[config.mk]
export PLATFORM = ihp-sg13g2
export DESIGN_NAME = mul16_seq_ctrl
export DESIGN_NICKNAME = d
export VERILOG_FILES = /design/src/rtl/mul16_seq_ctrl.sv
export SDC_FILE = /design/constraint.sdc
export NUM_CORES = 1
export LEC_CHECK = 0
export BUFFER_PORTS_ARGS = -buffer_cell sg13g2_buf_1
export CORE_MARGIN = 17
export CORE_UTILIZATION = 65
export DETAILED_ROUTE_END_ITERATION = 8
export GPL_ROUTABILITY_DRIVEN = 0
export MAX_ROUTING_LAYER = Metal4
export PLACE_DENSITY = 0.87
export REMOVE_ABC_BUFFERS = 1
export SYNTH_ARGS = -nofsm -noshare
export SYNTH_HDL_FRONTEND = slang
export SYNTH_SLANG_ARGS = --single-unit
export TNS_END_PERCENT = 30
[constraint.sdc]
create_clock -name clk -period 10.1 [get_ports clk]
set_input_delay 1.01 -clock clk [delete_from_list [all_inputs] [get_ports clk]]
set_output_delay 1.01 -clock clk [all_outputs]
set_load 0.005 [all_outputs]
[src/rtl/mul16_seq_ctrl.sv]
// mul16_seq_ctrl: unsigned 16x16 -> 32 multiplier built around one shared
// 8x8 Wallace-tree multiplier. The four operand-half products are computed
// over four MUL cycles and accumulated, shifted, into a 32-bit register.
// Optional build macro MUL16_ZERO_SKIP_EN: a zero operand at accept jumps
// straight to DONE with a cleared accumulator (latency 1 instead of 4).

// Combinational 8x8 unsigned multiplier: partial products reduced by
// carry-save (3:2) layers down to two rows, then one carry-propagate add.
module wallace_8bit (
    input  logic [7:0]  a,
    input  logic [7:0]  b,
    output logic [15:0] p
);
    logic [15:0] pp [8];
    logic [15:0] s  [6];
    logic [15:0] c  [6];

    // Each bit of b gates a copy of a, placed at its binary weight.
    for (genvar gi = 0; gi < 8; gi++) begin : g_pp
        assign pp[gi] = {8'b0, a & {8{b[gi]}}} << gi;
    end

    function automatic logic [15:0] csa_sum(input logic [15:0] x, y, z);
        return x ^ y ^ z;
    endfunction

    function automatic logic [15:0] csa_carry(input logic [15:0] x, y, z);
        return ((x & y) | (x & z) | (y & z)) << 1;
    endfunction

    // Layer 1: 8 rows -> 6 rows
    assign s[0] = csa_sum  (pp[0], pp[1], pp[2]);
    assign c[0] = csa_carry(pp[0], pp[1], pp[2]);
    assign s[1] = csa_sum  (pp[3], pp[4], pp[5]);
    assign c[1] = csa_carry(pp[3], pp[4], pp[5]);
    // Layer 2: 6 rows -> 4 rows
    assign s[2] = csa_sum  (s[0], c[0], s[1]);
    assign c[2] = csa_carry(s[0], c[0], s[1]);
    assign s[3] = csa_sum  (c[1], pp[6], pp[7]);
    assign c[3] = csa_carry(c[1], pp[6], pp[7]);
    // Layer 3: 4 rows -> 3 rows
    assign s[4] = csa_sum  (s[2], c[2], s[3]);
    assign c[4] = csa_carry(s[2], c[2], s[3]);
    // Layer 4: 3 rows -> 2 rows
    assign s[5] = csa_sum  (s[4], c[4], c[3]);
    assign c[5] = csa_carry(s[4], c[4], c[3]);

    // The product fits in 16 bits, so the modulo-2^16 final add is exact.
    assign p = s[5] + c[5];
endmodule

module mul16_seq_ctrl (
    input  logic        clk,
    input  logic        rst_n,
    input  logic        in_valid,
    output logic        in_ready,
    input  logic [15:0] in_a,
    input  logic [15:0] in_b,
    output logic        out_valid,
    input  logic        out_ready,
    output logic [31:0] out_result,
    output logic        busy
);
    typedef enum logic [1:0] {S_IDLE, S_MUL, S_DONE} state_t;

    state_t      state_q, state_d;
    logic [1:0]  step_q,  step_d;
    logic [15:0] a_q,     a_d;
    logic [15:0] b_q,     b_d;
    logic [31:0] acc_q,   acc_d;

    logic [7:0]  mul_a;
    logic [7:0]  mul_b;
    logic [15:0] mul_p;
    logic [4:0]  shamt;
    logic [31:0] partial;
    logic        accept;

    // step[1] selects the high half of a, step[0] the high half of b.
    assign mul_a = step_q[1] ? a_q[15:8] : a_q[7:0];
    assign mul_b = step_q[0] ? b_q[15:8] : b_q[7:0];

    wallace_8bit u_mul (
        .a (mul_a),
        .b (mul_b),
        .p (mul_p)
    );

    // Weight of the current partial product: lo*lo=0, cross terms=8, hi*hi=16.
    always_comb begin
        shamt = 5'd8;
        case (step_q)
            2'd0:    shamt = 5'd0;
            2'd3:    shamt = 5'd16;
            default: shamt = 5'd8;
        endcase
    end

    assign partial    = {16'b0, mul_p} << shamt;
    assign in_ready   = (state_q == S_IDLE) | ((state_q == S_DONE) & out_ready);
    assign accept     = in_valid & in_ready;
    assign out_valid  = (state_q == S_DONE);
    assign busy       = (state_q != S_IDLE);
    assign out_result = acc_q;

    // Next-state logic: accept/restart, step through the four products, hold DONE.
    always_comb begin
        state_d = state_q;
        step_d  = step_q;
        a_d     = a_q;
        b_d     = b_q;
        acc_d   = acc_q;
        case (state_q)
            S_MUL: begin
                acc_d  = acc_q + partial;
                step_d = step_q + 2'd1;
                if (step_q == 2'd3) begin
                    state_d = S_DONE;
                end
            end
            S_DONE: begin
                if (out_ready && !in_valid) begin
                    state_d = S_IDLE;
                end
            end
            default: ;
        endcase
        // A new operand pair may be taken in IDLE or in the releasing DONE cycle.
        if (accept) begin
            a_d     = in_a;
            b_d     = in_b;
            acc_d   = 32'd0;
            step_d  = 2'd0;
            state_d = S_MUL;
`ifdef MUL16_ZERO_SKIP_EN
            if ((in_a == 16'd0) || (in_b == 16'd0)) begin
                state_d = S_DONE;
            end
`endif
        end
    end

    // State and datapath registers; reset discards any in-flight product.
    always_ff @(posedge clk or negedge rst_n) begin
        if (!rst_n) begin
            state_q <= S_IDLE;
            step_q  <= 2'd0;
            a_q     <= 16'd0;
            b_q     <= 16'd0;
            acc_q   <= 32'd0;
        end else begin
            state_q <= state_d;
            step_q  <= step_d;
            a_q     <= a_d;
            b_q     <= b_d;
            acc_q   <= acc_d;
        end
    end
endmodule

==> run_results.csv <==
group,metric,value,unit
floorplanning,std_cell_rows,40,
placed_design,port_buffers,70,
floorplanning,die_y,188,um
setup_path,cp_data_required_time,10260,ps
route,drc_errors,0,
setup_path,path_class,"register to register",
route,viasPerCell,6.87,
clock_network,cts_max_level,4,
clock_network,clk_latency,300,ps
clock_network,cts.sinks,68,
clock_network,clkTransAtPathRegs,30,ps
route,vias,8987,
clock_network,cts_buffer_depth,2,
clock_network,cts_tree,"done",
finish,nets,1334,
logic_synthesis,ys_ff_latch,68,
logic_synthesis,synth.avg_cell_area,12.7,um^2
clock_network,post_cts_resized,0,
global_route,groute.usage.overall,16.2,%
setup_path,critPathMaxStageDelay,330,ps
global_route,grt-ovfl-total,0,
timing,fin_crit_sh,58.8,%
min_path,hold_path.class,"register to register",
setup_path,worstPathMaxFanout,8,
timing,relSlewSlack,83.2,%
floorplanning,num_io_pins,71,
floorplanning,core_area,23200,um^2
finish,antenna_cells,0,
timing,fin_skew,6.15,ps
setup_path,cp_num_buf_inv,5,
route,ant_nets,0,
route,post_drt_wl_per_cell,23.9,um
floorplanning,die_x,188,um
setup_path,end_kind,"register",
run,drv_cap,0,
setup_path,worstReg2RegEnd,"out_result[31]",
route,wirelength,31300,um
timing,finalSetupTns,0,ps
route,drt_pass1_iterations,5,
global_route,grt_pass1_vias,8415,
logic_synthesis,yosysUniqueCellTypes,39,
setup_path,cp-startpoint,"step_q[0]",
setup_path,worstPathArrival,6100,ps
placed_design,dp_hpwl,25300,um
clock_network,cts-root-buf,"buf_8",
finish,layout_common_cells,"buf_1, nand2_1, o21ai_1, a21oi_1, nor2_1",
route,drt-initial-drc-count,833,
floorplanning,taps,0,
min_path,min_from,"out_result[18]",
status,status,"complete, but fails checks",
timing,finalSetupViolCount,0,
clock_network,hold_buffers,0,
timing,fmax,0.168,GHz
logic_synthesis,yosysWarnings,1,
global_route,grt_max_degree,17,
timing,drv_fanout,1,
floorplanning,initial_core_util,66.7,%
timing,period_minus_slack,5940,ps
setup_path,crit_slowest_cell,"a221oi_1",
floorplanning,die-area,35500,um^2
clock_network,numCtsBuffers,17,
setup_path,r2r_start,"step_q[0]",
route,drt-metal2-wl,15300,um
logic_synthesis,synth_seq_area_share,21.5,%
finish,final_common_cell,"buf_1",
setup_path,cp_top_family,"compound AO/OA/AOI/OAI gates",
logic_synthesis,netlist_area,15500,um^2
setup_path,cp-start-kind,"register",
timing,final_hold_viol_count,0,
setup_path,rr_worst_depth,31,
clock_network,cts_setup_buffers,0,
finish,drive_gt1_share,3.06,%
route,wl_metal3,13200,um
timing,drv_slew,0,
global_route,antenna_found_initial,0,
logic_synthesis,synth_flop_cell,"dfrbpq_1",
finish,synthToLayoutAreaGrowth,4.88,%
status,violations,"max-fanout violations",
route,wl_metal4,2750,um
logic_synthesis,syn_inst,1222,
timing,tightest_slew,421,ps
setup_path,crit_end,"out_result[31]",
setup_path,cp.depth,31,
timing,rsz0062_at_grt,"false",
setup_path,reg2reg_slack,4160,ps
global_route,grt_pass1_wl,50700,um
[layout make-up]
cell class              instances  area [um^2]
clock buffers                  17          749
clock inverters                12         65.3
flip-flops and latches         68         3330
repair buffers                156         1130
fillers                      1190         6990
multi-input cells            1014        10700
inverters                      41          225
[kinds of logic after synthesis]
kind of cell / count (synthesis) / synth area share, %
AND/OR/NAND/NOR: 514 / 29.9
AO/OA/AOI/OAI: 330 / 21.9
buffers and inverters: 140 / 9.15
XOR/XNOR: 109 / 10.2
flip-flops: 68 / 21.5
multiplexers: 61 / 7.22
[worst min-delay path by stage]
stage | to | cells past startpoint
4_1_cts | out_result[18] | 2
3_3_place_gp | out_result[18] | 2
2_1_floorplan | out_result[22] | 1
6_report | out_result[18] | 1
5_1_grt | out_result[18] | 1
3_5_place_dp | out_result[18] | 1
[worst reg2reg max path, delay by kind of cell (launching register included)]
| family | cells | stage delay, ps |
|---|---|---|
| AOI/OAI and AO/OA | 12 | 2390 |
| xor gates and xnor gates | 1 | 300 |
| buffers and inverters | 5 | 840 |
| DFF | 1 | 270 |
| muxes | 1 | 200 |
| and+or+nand+nor | 12 | 1780 |
[routing by layer]
layer   global-route usage, %  part of all wire [%]
Metal5                      -                     0
Metal3                   17.2                    42
Metal4                  0.276                   8.8
Metal2                   30.9                    49
[stage by stage]
step / cells / worst slack [ps] / utilization [%] / instance area [um^2] / hold WS, ps
finish: 1308 / 4160 / 69.9 / 16200 / 306
CTS: 1308 / 4280 / 69.9 / 16200 / 312
global route: 1308 / 3560 / 69.9 / 16200 / 319
detailed placement: 1279 / 4350 / 66.4 / 15400 / 301
floorplan: 1123 / 5030 / - / 14300 / 291
global placement: 1279 / 4650 / 66.4 / 15400 / 300
[cells in the mapped netlist, drive strengths merged, types with 33 or more instances]
library cell / number / area share, %
nand3: 47 / 2.8
buf: 99 / 7.7
a21oi: 86 / 5.2
a21o: 46 / 3.8
nand2: 157 / 7.5
xnor2: 66 / 6.2
xor2: 43 / 4.0
a22oi: 33 / 2.3
and2: 55 / 3.2
o21ai: 137 / 8.0
dfrbpq: 68 / 22
inv: 41 / 1.5
nor2: 70 / 3.3
mux2: 61 / 7.2
[flip-flops by register name, indices dropped and copies added, names as in the netlist]
register,flops
a_q,16
b_q,16
out_result,32
state_q,2
step_q,2
Power is left out: the tool's default activity adds up to more than one toggle a clock period on the data nets, which glitch-free logic cannot reach.
